This design was run with a modified .lib file in place of the original IHP SG13G2 PDK's. Gate delays, capacitances and power were changed (see the excerpt below), so these are not the results of the original IHP SG13G2. The PDK's .lef, .gds and wire RC files are unchanged.

--- config.mk ---
export PLATFORM = ihp-sg13g2
export DESIGN_NAME = cpu_6502_sequencer
export DESIGN_NICKNAME = d
export VERILOG_FILES = /design/src/rtl/cpu_6502_sequencer.sv
export SDC_FILE = /design/constraint.sdc
export NUM_CORES = 1
export LEC_CHECK = 0
export BUFFER_PORTS_ARGS = -buffer_cell sg13g2_buf_2
export CAP_MARGIN = 20
export CORE_ASPECT_RATIO = 0.8
export CORE_MARGIN = 17
export CORE_UTILIZATION = 30
export DETAILED_ROUTE_END_ITERATION = 16
export GPL_TIMING_DRIVEN = 0
export LIB_FILES = /design/modified/sg13g2_stdcell_typ_1p20V_25C.lib
export PLACE_DENSITY = 0.49
export SLEW_MARGIN = 0
export SYNTH_ARGS = -nofsm -noshare
export SYNTH_HDL_FRONTEND = slang
export SYNTH_SLANG_ARGS = --single-unit
--- constraint.sdc ---
create_clock -name i_clk -period 2.3 [get_ports i_clk]
set_input_delay 0.46 -clock i_clk [delete_from_list [all_inputs] [get_ports i_clk]]
set_output_delay 0.46 -clock i_clk [all_outputs]
set_load 0.02 [all_outputs]
--- src/rtl/cpu_6502_sequencer.sv ---
// rtl/cpu_6502_sequencer.sv - 6502 micro-PC sequencer; optional macro CPU_6502_INT_SYNC_EN adds 2-flop IRQ/NMI synchronisers
package cpu_6502_pkg;

    typedef enum logic [3:0] {
        START         = 4'd0,
        NOP           = 4'd1,
        MICRO_EXECUTE = 4'd2,
        LOAD          = 4'd3,
        STORE         = 4'd4,
        READ_ADDR_LO  = 4'd5,
        READ_ADDR_HI  = 4'd6,
        PUSH_PCH      = 4'd7,
        PUSH_PCL      = 4'd8,
        PUSH_P        = 4'd9,
        VECTOR_LO     = 4'd10,
        VECTOR_HI     = 4'd11,
        ALU_OP        = 4'd12,
        BRANCH        = 4'd13,
        PULL          = 4'd14,
        JUMP          = 4'd15
    } microinstruction_t;

endpackage

module cpu_6502_sequencer
    import cpu_6502_pkg::*;
#(
    parameter int          MAX_CYCLES   = 8,
    parameter logic [7:0]  RESET_OPCODE = 8'hEA,
    localparam int         CW           = $clog2(MAX_CYCLES)
) (
    input  logic              i_clk,
    input  logic              i_reset,
    input  logic              i_rdy,
    input  logic [7:0]        i_data,
    input  logic              i_irq_n,
    input  logic              i_nmi_n,
    input  logic              i_flag_i,
    input  microinstruction_t i_next_microinstruction,
    output microinstruction_t o_current_microinstruction,
    output logic [7:0]        o_current_instruction,
    output logic              o_init,
    output logic              o_handle_irq,
    output logic [1:0]        o_vector,
    output logic              o_sync,
    output logic [CW-1:0]     o_cycle,
    output logic              o_fault
);

    localparam logic [1:0] VEC_IRQ   = 2'b00;
    localparam logic [1:0] VEC_NMI   = 2'b01;
    localparam logic [1:0] VEC_RESET = 2'b10;

    logic irq_n_eff;
    logic nmi_n_eff;

`ifdef CPU_6502_INT_SYNC_EN
    logic [1:0] irq_sync;
    logic [1:0] nmi_sync;

    // Two-flop synchronisers for the asynchronous interrupt pins, idle-high.
    always_ff @(posedge i_clk or posedge i_reset) begin
        if (i_reset) begin
            irq_sync <= 2'b11;
            nmi_sync <= 2'b11;
        end else begin
            irq_sync <= {irq_sync[0], i_irq_n};
            nmi_sync <= {nmi_sync[0], i_nmi_n};
        end
    end

    assign irq_n_eff = irq_sync[1];
    assign nmi_n_eff = nmi_sync[1];
`else
    assign irq_n_eff = i_irq_n;
    assign nmi_n_eff = i_nmi_n;
`endif

    microinstruction_t upc_q, upc_d;
    logic [7:0]        instr_q, instr_d;
    logic              init_q, init_d;
    logic              handle_irq_q, handle_irq_d;
    logic [1:0]        vector_q, vector_d;
    logic [CW-1:0]     cycle_q, cycle_d;
    logic              fault_q, fault_d;
    logic              nmi_pending_q, nmi_pending_d;
    logic              nmi_prev_q;

    logic              nmi_fall;
    logic              nmi_take;
    logic              fault_hit;

    // Sequencing state register; everything aborts to its reset value on i_reset.
    always_ff @(posedge i_clk or posedge i_reset) begin
        if (i_reset) begin
            upc_q         <= START;
            instr_q       <= RESET_OPCODE;
            init_q        <= 1'b1;
            handle_irq_q  <= 1'b0;
            vector_q      <= VEC_RESET;
            cycle_q       <= '0;
            fault_q       <= 1'b0;
            nmi_pending_q <= 1'b0;
            nmi_prev_q    <= 1'b1;
        end else begin
            upc_q         <= upc_d;
            instr_q       <= instr_d;
            init_q        <= init_d;
            handle_irq_q  <= handle_irq_d;
            vector_q      <= vector_d;
            cycle_q       <= cycle_d;
            fault_q       <= fault_d;
            nmi_pending_q <= nmi_pending_d;
            nmi_prev_q    <= nmi_n_eff;
        end
    end

    // Next-state: fault recovery beats the normal step; boundary handles opcode latch and interrupt entry.
    always_comb begin
        upc_d        = upc_q;
        instr_d      = instr_q;
        init_d       = init_q;
        handle_irq_d = handle_irq_q;
        vector_d     = vector_q;
        cycle_d      = cycle_q;
        fault_d      = fault_q;
        nmi_take     = 1'b0;

        nmi_fall  = nmi_prev_q & ~nmi_n_eff;
        fault_hit = i_rdy &&
                    (((upc_q != START) && (upc_q != NOP) && (i_next_microinstruction == NOP)) ||
                     ((cycle_q == CW'(MAX_CYCLES - 1)) && (i_next_microinstruction != START)));

        if (fault_hit) begin
            upc_d        = START;
            instr_d      = RESET_OPCODE;
            init_d       = 1'b0;
            handle_irq_d = 1'b0;
            cycle_d      = '0;
            fault_d      = 1'b1;
        end else if (i_rdy) begin
            upc_d   = i_next_microinstruction;
            cycle_d = (i_next_microinstruction == START) ? '0 : cycle_q + CW'(1);
            if (upc_q == MICRO_EXECUTE) begin
                init_d = 1'b0;
                if (nmi_pending_q) begin
                    handle_irq_d = 1'b1;
                    vector_d     = VEC_NMI;
                    nmi_take     = 1'b1;
                end else if (!irq_n_eff && !i_flag_i) begin
                    handle_irq_d = 1'b1;
                    vector_d     = VEC_IRQ;
                end else begin
                    handle_irq_d = 1'b0;
                    instr_d      = i_data;
                    vector_d     = VEC_IRQ;
                end
            end
        end

        // A fresh edge arriving with the clear keeps the request pending.
        nmi_pending_d = nmi_fall | (nmi_pending_q & ~nmi_take);
    end

    assign o_current_microinstruction = upc_q;
    assign o_current_instruction      = instr_q;
    assign o_init                     = init_q;
    assign o_handle_irq               = handle_irq_q;
    assign o_vector                   = vector_q;
    assign o_cycle                    = cycle_q;
    assign o_fault                    = fault_q;
    assign o_sync                     = (upc_q == START) && !init_q && !handle_irq_q;

endmodule

--- ihp-sg13g2_excerpts/config.mk ---
# Excerpt of ihp-sg13g2/config.mk
# A value set with ?= is a default, which the design's own settings replace.
export DONT_USE_CELLS += \
sg13g2_lgcp_1 \
sg13g2_sighold \
sg13g2_slgcp_1 \
sg13g2_dfrbp_2
export IO_PLACER_V ?= Metal2
export IO_PLACER_H ?= Metal3
export MIN_ROUTING_LAYER    ?= Metal2
export MAX_ROUTING_LAYER    ?= Metal5
--- ihp-sg13g2_excerpts/tech.lef ---
# Excerpt of ihp-sg13g2/lef/sg13g2_tech.lef
LAYER Metal2
  TYPE ROUTING ;
  DIRECTION VERTICAL ;
  PITCH 0.48 ;
  WIDTH 0.20 ;
END Metal2
LAYER Metal3
  TYPE ROUTING ;
  DIRECTION HORIZONTAL ;
  PITCH 0.42 ;
  WIDTH 0.20 ;
END Metal3
LAYER Metal4
  TYPE ROUTING ;
  DIRECTION VERTICAL ;
  PITCH 0.48 ;
  WIDTH 0.20 ;
END Metal4
LAYER Metal5
  TYPE ROUTING ;
  DIRECTION HORIZONTAL ;
  PITCH 0.42 ;
  WIDTH 0.20 ;
END Metal5
# Excerpt of ihp-sg13g2/lef/sg13g2_stdcell.lef
SITE CoreSite
  CLASS CORE ;
  SIZE 0.48 BY 3.78 ;
END CoreSite
--- ihp-sg13g2_excerpts/setRC.tcl ---
# Excerpt of ihp-sg13g2/setRC.tcl
# kohm/um and pF/um, for estimates until the routed wires are extracted.
set_layer_rc -layer Metal2 -resistance 2.53519E-03 -capacitance 1.69121E-04
set_layer_rc -layer Metal3 -resistance 1.54329E-03 -capacitance 1.82832E-04
set_layer_rc -layer Metal4 -resistance 6.31424E-04 -capacitance 1.66454E-04
set_layer_rc -layer Metal5 -resistance 6.84051E-04 -capacitance 8.57431E-05
set_wire_rc -signal -resistance 2.07259E-03 -capacitance 1.73072E-04
set_wire_rc -clock -resistance 2.48603E-03 -capacitance 1.44812E-04
--- ihp-sg13g2_excerpts/modified/cells.lib ---
/* modified .lib (not the original values) */
/* Excerpt of the modified library that the flow read. It holds, for a selection of cell families,
   the type with the most total area after synthesis. It also covers part of the worst setup path
   after synthesis. Some of that path's arcs have their delay table, with only the index points near
   the path's slews and loads. Where several tables fit an arc's edges, the slowest sets its delay;
   tables that set no delay on this path are left out. Further tables are examples, with their first
   few index points only. Other cells, attributes and tables are omitted. */
/* /design/modified/sg13g2_stdcell_typ_1p20V_25C.lib (modified) */
library (sg13g2_stdcell_typ_1p20V_25C) {
  delay_model : table_lookup;
  capacitive_load_unit (1,pf);
  leakage_power_unit : "1pW";
  time_unit : "1ns";
  voltage_unit : "1V";
  input_threshold_pct_fall : 50;
  input_threshold_pct_rise : 50;
  nom_voltage : 1.2;
  output_threshold_pct_fall : 50;
  output_threshold_pct_rise : 50;
  slew_lower_threshold_pct_fall : 20;
  slew_lower_threshold_pct_rise : 20;
  slew_upper_threshold_pct_fall : 80;
  slew_upper_threshold_pct_rise : 80;
  power_lut_template (POWER_7x7ds1) {
    variable_1 : input_transition_time;
    variable_2 : total_output_net_capacitance;
  }
  lu_table_template (TIMING_DELAY_7x7ds1) {
    variable_1 : input_net_transition;
    variable_2 : total_output_net_capacitance;
  }
  power_lut_template (passive_POWER_7x1ds1) {
    variable_1 : input_transition_time;
  }
  cell (sg13g2_a21oi_1) {
    area : 9.072;
    cell_leakage_power : 78.9891;
    pin (Y) {
      direction : "output";
      function : "!((A1*A2)+B1)";
      timing () {
        related_pin : "A1";
        timing_sense : negative_unate;
        timing_type : combinational;
        cell_rise (TIMING_DELAY_7x7ds1) {
          index_1 ("0.0186, 0.0966, 0.174");
          index_2 ("0.001, 0.0234");
          values ( \
            "0.0473793, 0.18049", \
            "0.0733743, 0.213274", \
            "0.087604, 0.240837" \
          );
        }
      }
    }
    pin (A1) {
      direction : "input";
      capacitance : 0.00277281;
    }
    pin (A2) {
      direction : "input";
      capacitance : 0.00280553;
    }
    pin (B1) {
      direction : "input";
      capacitance : 0.00264803;
    }
  }
  cell (sg13g2_and2_1) {
    area : 9.072;
    cell_leakage_power : 67.4289;
    pin (X) {
      direction : "output";
      function : "(A*B)";
      timing () {
        related_pin : "A";
        timing_sense : positive_unate;
        timing_type : combinational;
        cell_rise (TIMING_DELAY_7x7ds1) {
          index_1 ("0.0186, 0.0966, 0.174");
          index_2 ("0.001, 0.0234, 0.039");
          values ( \
            "0.0941424, 0.191816, 0.253875", \
            "0.139852, 0.238908, 0.300858", \
            "0.169848, 0.270077, 0.332348" \
          );
        }
      }
    }
    pin (A) {
      direction : "input";
      capacitance : 0.00320363;
    }
    pin (B) {
      direction : "input";
      capacitance : 0.00319551;
    }
  }
  cell (sg13g2_buf_8) {
    area : 23.5872;
    cell_leakage_power : 263.222;
    pin (X) {
      direction : "output";
      function : "A";
      timing () {
        related_pin : "A";
        timing_sense : positive_unate;
        timing_type : combinational;
        cell_rise (TIMING_DELAY_7x7ds1) {
          index_1 ("0.174, 0.3294");
          index_2 ("0.001, 0.1872");
          values ( \
            "0.141931, 0.233107", \
            "0.184613, 0.281144" \
          );
        }
      }
    }
    pin (A) {
      direction : "input";
      capacitance : 0.00942236;
    }
  }
  cell (sg13g2_dfrbpq_1) {
    area : 48.9888;
    cell_leakage_power : 188.891;
    pin (Q) {
      direction : "output";
      function : "IQ";
      timing () {
        related_pin : "CLK";
        timing_sense : non_unate;
        timing_type : rising_edge;
        cell_rise (TIMING_DELAY_7x7ds1) {
          index_1 ("0.0186, 0.0966");
          index_2 ("0.0234, 0.039");
          values ( \
            "0.392154, 0.468823", \
            "0.459673, 0.536547" \
          );
        }
      }
    }
    pin (CLK) {
      direction : "input";
      capacitance : 0.00329592;
      internal_power () {
        rise_power (passive_POWER_7x1ds1) {
          index_1 ("0.0186, 0.0966, 0.174");
          values ( \
            "0.0129248, 0.0124728, 0.0125037" \
          );
        }
      }
    }
    pin (D) {
      direction : "input";
      capacitance : 0.00168935;
    }
    pin (RESET_B) {
      direction : "input";
      capacitance : 0.00605313;
    }
    ff (IQ,IQN) {
      clear : "RESET_B'";
      clocked_on : "CLK";
      next_state : "D";
    }
  }
  cell (sg13g2_inv_1) {
    area : 5.4432;
    cell_leakage_power : 35.2818;
    pin (Y) {
      direction : "output";
      function : "!(A)";
      timing () {
        related_pin : "A";
        timing_sense : negative_unate;
        timing_type : combinational;
        cell_rise (TIMING_DELAY_7x7ds1) {
          index_1 ("0.0186, 0.0966, 0.174");
          index_2 ("0.001, 0.0234, 0.039");
          values ( \
            "0.0308471, 0.127345, 0.192206", \
            "0.0597501, 0.191068, 0.258513", \
            "0.074189, 0.241545, 0.316856" \
          );
        }
      }
    }
    pin (A) {
      direction : "input";
      capacitance : 0.00364166;
    }
  }
  cell (sg13g2_mux2_1) {
    area : 18.144;
    cell_leakage_power : 93.6088;
    pin (X) {
      direction : "output";
      function : "(!S*A0)+(S*A1)";
      timing () {
        related_pin : "S";
        timing_sense : negative_unate;
        timing_type : combinational;
        when : "(A0 * !A1)";
        cell_fall (TIMING_DELAY_7x7ds1) {
          index_1 ("0.0186, 0.0966, 0.174");
          index_2 ("0.001, 0.0234, 0.039");
          values ( \
            "0.221771, 0.327494, 0.385298", \
            "0.275187, 0.380795, 0.438794", \
            "0.309226, 0.414645, 0.472882" \
          );
        }
      }
      internal_power () {
        related_pin : "S";
        rise_power (POWER_7x7ds1) {
          index_1 ("0.0186, 0.0966");
          index_2 ("0.001, 0.0234");
          values ( \
            "0.0129798, 0.013524", \
            "0.0128492, 0.0133658" \
          );
        }
      }
    }
    pin (A0) {
      direction : "input";
      capacitance : 0.00350349;
    }
    pin (A1) {
      direction : "input";
      capacitance : 0.00363461;
    }
    pin (S) {
      direction : "input";
      capacitance : 0.00636339;
    }
  }
  cell (sg13g2_nand2_1) {
    area : 7.2576;
    cell_leakage_power : 30.8733;
    pin (Y) {
      direction : "output";
      function : "!(A*B)";
      timing () {
        related_pin : "B";
        timing_sense : negative_unate;
        timing_type : combinational;
        cell_fall (TIMING_DELAY_7x7ds1) {
          index_1 ("0.0966, 0.174, 0.3294");
          index_2 ("0.001, 0.0234");
          values ( \
            "0.096108, 0.265747", \
            "0.119094, 0.316138", \
            "0.148656, 0.398613" \
          );
        }
      }
    }
    pin (A) {
      direction : "input";
      capacitance : 0.00320338;
    }
    pin (B) {
      direction : "input";
      capacitance : 0.00330571;
    }
  }
  cell (sg13g2_nor2_1) {
    area : 7.2576;
    cell_leakage_power : 34.8279;
    pin (Y) {
      direction : "output";
      function : "!(A+B)";
      timing () {
        related_pin : "B";
        timing_sense : negative_unate;
        timing_type : combinational;
        cell_rise (TIMING_DELAY_7x7ds1) {
          index_1 ("0.0186, 0.0966");
          index_2 ("0.001, 0.0234");
          values ( \
            "0.0435958, 0.206497", \
            "0.0717315, 0.249921" \
          );
        }
      }
      internal_power () {
        related_pin : "B";
        rise_power (POWER_7x7ds1) {
          index_1 ("0.0186, 0.0966, 0.174");
          index_2 ("0.001, 0.0234");
          values ( \
            "0.00225438, 0.00267604", \
            "0.00217019, 0.00242041", \
            "0.00232571, 0.00239808" \
          );
        }
      }
    }
    pin (A) {
      direction : "input";
      capacitance : 0.00291905;
    }
    pin (B) {
      direction : "input";
      capacitance : 0.0028023;
    }
  }
  cell (sg13g2_o21ai_1) {
    area : 9.072;
    cell_leakage_power : 77.2504;
    pin (Y) {
      direction : "output";
      function : "!((A1+A2)*B1)";
      timing () {
        related_pin : "A1";
        timing_sense : negative_unate;
        timing_type : combinational;
        cell_rise (TIMING_DELAY_7x7ds1) {
          index_1 ("0.0186, 0.0966");
          index_2 ("0.001, 0.0234, 0.039");
          values ( \
            "0.0655047, 0.219154, 0.324364", \
            "0.0934413, 0.250911, 0.356399" \
          );
        }
      }
    }
    pin (A1) {
      direction : "input";
      capacitance : 0.00316926;
    }
    pin (A2) {
      direction : "input";
      capacitance : 0.00314016;
    }
    pin (B1) {
      direction : "input";
      capacitance : 0.00301705;
    }
  }
  cell (sg13g2_or3_1) {
    area : 12.7008;
    cell_leakage_power : 82.9076;
    pin (X) {
      direction : "output";
      function : "(A+B+C)";
      timing () {
        related_pin : "A";
        timing_sense : positive_unate;
        timing_type : combinational;
        cell_rise (TIMING_DELAY_7x7ds1) {
          index_1 ("0.0186, 0.0966");
          index_2 ("0.001, 0.0234");
          values ( \
            "0.0626197, 0.128231", \
            "0.102279, 0.168273" \
          );
        }
      }
    }
    pin (A) {
      direction : "input";
      capacitance : 0.00295742;
    }
    pin (B) {
      direction : "input";
      capacitance : 0.0028815;
    }
    pin (C) {
      direction : "input";
      capacitance : 0.00273951;
    }
  }
  cell (sg13g2_xor2_1) {
    area : 14.5152;
    cell_leakage_power : 142.309;
    pin (X) {
      direction : "output";
      function : "(A^B)";
      timing () {
        related_pin : "A";
        timing_sense : non_unate;
        timing_type : combinational;
        cell_rise (TIMING_DELAY_7x7ds1) {
          index_1 ("0.0186, 0.0966");
          index_2 ("0.001, 0.0234, 0.039");
          values ( \
            "0.0540281, 0.175414, 0.25855", \
            "0.0803524, 0.205866, 0.289273" \
          );
        }
      }
    }
    pin (A) {
      direction : "input";
      capacitance : 0.00626234;
    }
    pin (B) {
      direction : "input";
      capacitance : 0.00559781;
    }
  }
}
(results with the modified .lib)
# Yosys cells after proc, flatten, opt, wreduce, memory -nomap -nowiden
# Cells that the tools add are included.
[word_totals] ff_bits=22 in_bits=18 output_inout_bits=21 elab_cells=66
[classes] reduce_logical=21 bitwise=6 n_eq_ne=6 n_addsub=1 muxes=23
[op_table] cell="8-bit two-way mux" count=5
[op_table] cell="1-bit two-way mux" count=13
[op_table] cell="3-bit two-way mux" count=3
[op_table] cell="4-bit logical NOT" count=2
[op_table] cell="4-bit two-way mux" count=2
[op_table] cell="4-bit nonzero test" count=2
[op_table] cell="1-bit logical AND" count=7
[op_table] cell="4-bit by 1-bit == test with 1-bit output, second input constant" count=1
[op_table] cell="4-bit by 2-bit == test with 1-bit output, second input constant" count=1
[op_table] cell="1-bit logical NOT" count=4
[op_table] cell="4-bit by 1-bit inequality test with 1-bit output, second input constant" count=1
[op_table] cell="4-bit AND reduction" count=1
[op_table] cell="2-bit nonzero test" count=2
[op_table] cell="3-bit by 1-bit adder with 3-bit output, second input constant" count=1
[op_table] cell="3-bit == test, second input constant" count=1
[op_table] cell="1-bit inverter" count=3
[op_table] cell="3-bit AND reduction" count=1
[op_table] cell="1-bit bitwise AND" count=2
[op_table] cell="2-bit by 1-bit inequality test with 1-bit output, second input constant" count=1
[op_table] cell="2-bit inequality test, second input constant" count=1
[op_table] cell="2-bit AND reduction" count=1
[op_table] cell="1-bit logical OR" count=1
[op_table] cell="1-bit OR" count=1

# Logic depth before layout (Yosys ltp)
[depth] word_depth=9 mapped_depth=5 mapped_depth_nobuf=4

# Least setup slack after synthesis
# OpenSTA, ideal clock, no wires.
[synth_path] path_type="flip-flop to flip-flop" startpoint="register upc_q[1] (netlist: o_current_microinstruction[1])" endpoint="register instr_q[1] (netlist: o_current_instruction[1])" setup_ns=0.224 path_buffers=1 period_less_slack_ns=1.684 arrival_time_ns=1.460 path_slack_ns=0.616 required_ns=2.076 stages_incl_launch_ff=6 cell_sequence="dfrbpq_1 > nand2_1 > nor4_2 > buf_8 > mux2_1 > nor2_1"
[synth_via] elab_chain_len=7 elab_cells_between_ends=13 classes_between="eq/ne (4); mux (1); reduce/logical (8)"
[synth_lines] item="start, declared" line_no="79" text="microinstruction_t upc_q, upc_d;"
[synth_lines] item="start signal, assigned" line_no="106" text="upc_q <= upc_d;"
[synth_lines] item="4-bit by 1-bit inequality test with 1-bit output or 4-bit nonzero test (tied branches)" line_no="131" text="(((upc_q != START) && (upc_q != NOP) && (i_next_microinstruction == NOP)) ||"
[synth_lines] item="1-bit logical AND (2 in series)" line_no="131"
[synth_lines] item="1-bit logical OR" line_no="131"
[synth_lines] item="1-bit logical AND" line_no="130" text="fault_hit = i_rdy &&"
[synth_lines] item="2-bit inequality test (no source line), or another cell as far along"
[synth_lines] item="4-bit AND reduction (no source line)"
[synth_lines] item="end signal, assigned" line_no="107" text="instr_q <= instr_d;"
[synth_lines] item="end, declared" line_no="80" text="logic [7:0] instr_q, instr_d;"
# Several ways; a longest one is shown, not always the timed one.
# A chain may end at the register's enable or synchronous reset.

# Worst setup path in the final report
[layout_path] startpoint="register upc_q[1] (netlist: o_current_microinstruction[1])" endpoint="register instr_q[7] (netlist: o_current_instruction[7])"
# Same word-level chain as after synthesis.

# Cells and area after synthesis, for the excerpt's cell types
[synth_cells_by_type] cell="dfrbpq_1" count=22 area_um2=1077.8
[synth_cells_by_type] cell="mux2_1" count=6 area_um2=108.9
[synth_cells_by_type] cell="nor2_1" count=13 area_um2=94.3
[synth_cells_by_type] cell="inv_1" count=14 area_um2=76.2
[synth_cells_by_type] cell="nand2_1" count=7 area_um2=50.8
[synth_cells_by_type] cell="a21oi_1" count=5 area_um2=45.4
[synth_cells_by_type] cell="or3_1" count=3 area_um2=38.1
[synth_cells_by_type] cell="o21ai_1" count=4 area_um2=36.3
[synth_cells_by_type] cell="xor2_1" count=2 area_um2=29.0
[synth_cells_by_type] cell="buf_8" count=1 area_um2=23.6
[synth_cells_by_type] cell="and2_1" count=2 area_um2=18.1
[synth_cells_by_type] cell="other types (10)" count=19 area_um2=195.9
[synth_cells_by_type] cell="all cells" count=98 area_um2=1794.4

# Slew, load and delay along the worst setup path after synthesis
# OpenSTA, ideal clock, no wires.
[synth_launch] path_type="flip-flop to flip-flop" launch_clock_arrival_ns=0.0000
[synth_arcs] cell="dfrbpq_1" pins="CLK to Q" edges="rise to rise" input_transition_ns=0.0000 fanout=5 output_load_pF=0.0329 arc_delay_ns=0.4229
[synth_arcs] cell="nand2_1" pins="B to Y" edges="rise to fall" input_transition_ns=0.2501 fanout=2 output_load_pF=0.0082 arc_delay_ns=0.2047
[synth_arcs] cell="nor4_2" pins="C to Y" edges="fall to rise" input_transition_ns=0.1375 fanout=3 output_load_pF=0.0224 arc_delay_ns=0.3142
[synth_arcs] cell="buf_8" pins="A to X" edges="rise to rise" input_transition_ns=0.3106 fanout=10 output_load_pF=0.0400 arc_delay_ns=0.1995
[synth_arcs] cell="mux2_1" pins="S to X" edges="rise to fall" input_transition_ns=0.0549 fanout=1 output_load_pF=0.0027 arc_delay_ns=0.2548
[synth_arcs] cell="nor2_1" pins="B to Y" edges="fall to rise" input_transition_ns=0.0594 fanout=1 output_load_pF=0.0017 arc_delay_ns=0.0635
[synth_path_end] arrival_time_ns=1.4596 required_ns=2.0758 path_slack_ns=0.6162

(results with the modified .lib)
==> flow_metrics.env <==
export IMPL_status="complete, no violations"
export IMPL_min_path_cells=2
export IMPL_drc=0
export IMPL_vdd_drop_max_uv=2850
export IMPL_setup_ws_ns=0.272
export IMPL_clkTransAtPathRegs_ns=0.06
export IMPL_grt_pass1_vias=867
export IMPL_leakagePower_nw=92.1
export IMPL_drv_fanout=0
export IMPL_grt_ovfl_total=0
export IMPL_seqPwrFrac_pct=65.0
export IMPL_hold_viol=0
export IMPL_io_pins=39
export IMPL_htree_levels=2
export IMPL_slowest_stage="dfrbpq_1"
export IMPL_core_um2=5520
export IMPL_syn_area_per_cell_um2=18.3
export IMPL_clock_path_buffers=2
export IMPL_pre_cts_slack_ns=0.214
export IMPL_arrival_ns=2.05
export IMPL_ys_flop_type="dfrbpq_1"
export IMPL_power_density_nw_per_um2=525
export IMPL_synth_compound_area_share_pct=5.86
export IMPL_synth_cell_types=21
export IMPL_critPathRequiredTime_ns=2.32
export IMPL_rsz0062_at_grt="no"
export IMPL_grt_pass1_wl_um=5540
export IMPL_synth_xor_area_share_pct=2.43
export IMPL_antenna_left=0
export IMPL_synth_top_area_cell="dfrbpq_1"
export IMPL_port_buffers=38
export IMPL_wirelength_um=3480
export IMPL_finalSetupTns_ns=0
export IMPL_vias=783
export IMPL_yosys_area_top_type_share_pct=60.1
export IMPL_clock_fmax_mhz=493
export IMPL_pwr_share_comb_pct=20.6
export IMPL_worst_path_buf_inv=2
export IMPL_reg2reg_depth=6
export IMPL_skew_ns=0.00279
export IMPL_ctsHoldBuffers=0
export IMPL_layout_min_cycle_time_ns=2.03
export IMPL_startpoint_type="flop"
export IMPL_cts_root_buf="buf_4"
export IMPL_fin_nets=167
export IMPL_die_h_um=103
export IMPL_synth_simple_area_share_pct=19.2
export IMPL_cts_tree="built"
export IMPL_clock_sinks=22
export IMPL_slowest_delay_ns=0.43
export IMPL_maxCapViolCount=0
export IMPL_path_cells="nand2_1 -> nor4_2 -> buf_8 -> buf_1 -> mux2_1 -> nor2_1"
export IMPL_slew_viol_final=0
export IMPL_path_max_fanout=8
export IMPL_clk_latency_ns=0.24
export IMPL_netlist_instances=98
export IMPL_path_class="reg2reg"
export IMPL_switchingPower_w=0.000267
export IMPL_numCtsBuffers=5
export IMPL_post_route_period_util_pct=88.2
export IMPL_setup_violations=0
export IMPL_taps=0
export IMPL_p_int_w=0.000922
export IMPL_hpwl_um=2850
export IMPL_dieArea_um2=12400
export IMPL_start_util_pct=32.5
export IMPL_worst_pin_slew_ns=0.357
export IMPL_fill_cells=366
export IMPL_cp_num_cells=6
export IMPL_yosysWarnings=1
export IMPL_yosys_top_cells_count="22 x dfrbpq_1, 14 x inv_1, 13 x nor2_1"
export IMPL_netlist_area_um2=1790
export IMPL_ys_top_cells_by_area="dfrbpq_1 60%, mux2_1 6.1%, nor2_1 5.3%"
export IMPL_antenna_found_initial=0
export IMPL_place_congestion=0.467
export IMPL_gr_usage_all_layers_pct=4.08
export IMPL_row_count=17
export IMPL_yosysMostFrequentCell="dfrbpq_1"
export IMPL_ys_seq_elements=22
export IMPL_antenna_cells=0
export IMPL_yosysSeqAreaShare_pct=60.1
export IMPL_critPathTopFamily="simple AND/OR/NAND/NOR gates"
export IMPL_firstDrtPassIters=4
export IMPL_cts_setup_buffers=0
export IMPL_p_sw_share_pct=22.5
export IMPL_drtIter0Drc=24
export IMPL_end_kind="flop"
export IMPL_synthMuxAreaShare_pct=6.07
export IMPL_syn_to_final_growth_pct=26.3
export IMPL_grt_max_degree=9
export IMPL_worst_hold_path_type="in2reg"
export IMPL_post_cts_resized=0
export IMPL_synthesis_nets=116
export IMPL_synth_comb_area_leader="simple AND/OR/NAND/NOR gates"
export IMPL_drive_gt1_share_pct=30.2
export IMPL_die_w_um=120
export IMPL_viasPerCell=5.26
export IMPL_slew_limit_headroom_pct=85.8
export IMPL_p_clk_share_pct=14.4
export IMPL_wl_per_cell_um=23.4
## cells by family after synthesis
kind of cell              Yosys count
muxes                               6
xor gates and xnor gates            3
AOI/OAI and AO/OA                  11
and+or+nand+nor                    39
buffers and inverters              17
DFF                                22
## area by class of cell
cell class | instances | area (um^2) | share of cell area [%]
multi-input cells | 59 | 602 | 26.6
inverters | 14 | 76.2 | 3.36
flip-flops and latches | 22 | 1080 | 47.6
clock buffers | 5 | 72.6 | 3.20
clock inverters | 2 | 10.9 | 0.480
repair buffers | 44 | 388 | 17.1
plain buffers | 3 | 38.1 | 1.68
## flip-flops by register name, summed over array words and instances, names as in the netlist, 2 cells and up
register                    cells
o_current_microinstruction      4
o_cycle                         3
o_current_instruction           8
o_vector                        2
## per-layer routing
metal   share of wire, %  vias up  wire [um]  GRT usage, %
Metal1                 -      438          -             -
Metal2                57      341       1990          10.6
Metal3                42        4       1450          6.23
Metal4               1.1        0         37             0
Metal5                 0        -          0             0
## cell usage in the layout, fill, tap and decap left out, drive strengths merged
| cell type | n |
|---|---|
| buf | 52 |
| o21ai | 4 |
| a21oi | 5 |
| nor4 | 3 |
| dfrbpq | 22 |
| xnor2 | 1 |
| nand3 | 4 |
| nand2 | 7 |
| nand2b | 3 |
| and2 | 2 |
| mux2 | 6 |
| or2 | 1 |
| xor2 | 2 |
| nor2 | 13 |
| a22oi | 1 |
| a21o | 1 |
| inv | 16 |
| nor3 | 3 |
| or3 | 3 |
## path summary, 6_finish.rpt
path,startpoint,end,slack (ns)
worst max-delay path,o_current_microinstruction[1],o_current_instruction[7],0.27
max in group asynchronous,i_reset,o_current_microinstruction[0],0.98
worst min register to register,nmi_prev_q,nmi_pending_q,0.49
min in group asynchronous,i_reset,o_current_instruction[7],0.89
worst max register to register,o_current_microinstruction[1],o_current_instruction[7],0.27
worst min-delay path,i_nmi_n,nmi_prev_q,0.39
## through the flow
stage | utilization, % | instance area, um^2 | instances | hold slack [ns] | total power [W]
2_1_floorplan | - | 1790 | 98 | 0.451 | 0.000933
6_report | 41.0 | 2270 | 149 | 0.388 | 0.00119
3_5_place_dp | 39.5 | 2180 | 142 | 0.466 | 0.00104
3_3_place_gp | 38.7 | 2140 | 136 | 0.468 | 0.00103
4_1_cts | 41.0 | 2270 | 149 | 0.381 | 0.00121
5_1_grt | 41.0 | 2270 | 149 | 0.392 | 0.00125
## power groups by stage
stage	sequential, W	combinational (W)	clock, W
2_1_floorplan	0.000811	0.000121	0
3_3_place_gp	0.000784	0.000247	0
3_5_place_dp	0.000784	0.000252	0
4_1_cts	0.000774	0.000253	0.000178
5_1_grt	0.000781	0.000270	0.000194
6_report	0.000773	0.000245	0.000171
(Power assumes the default switching activity.)
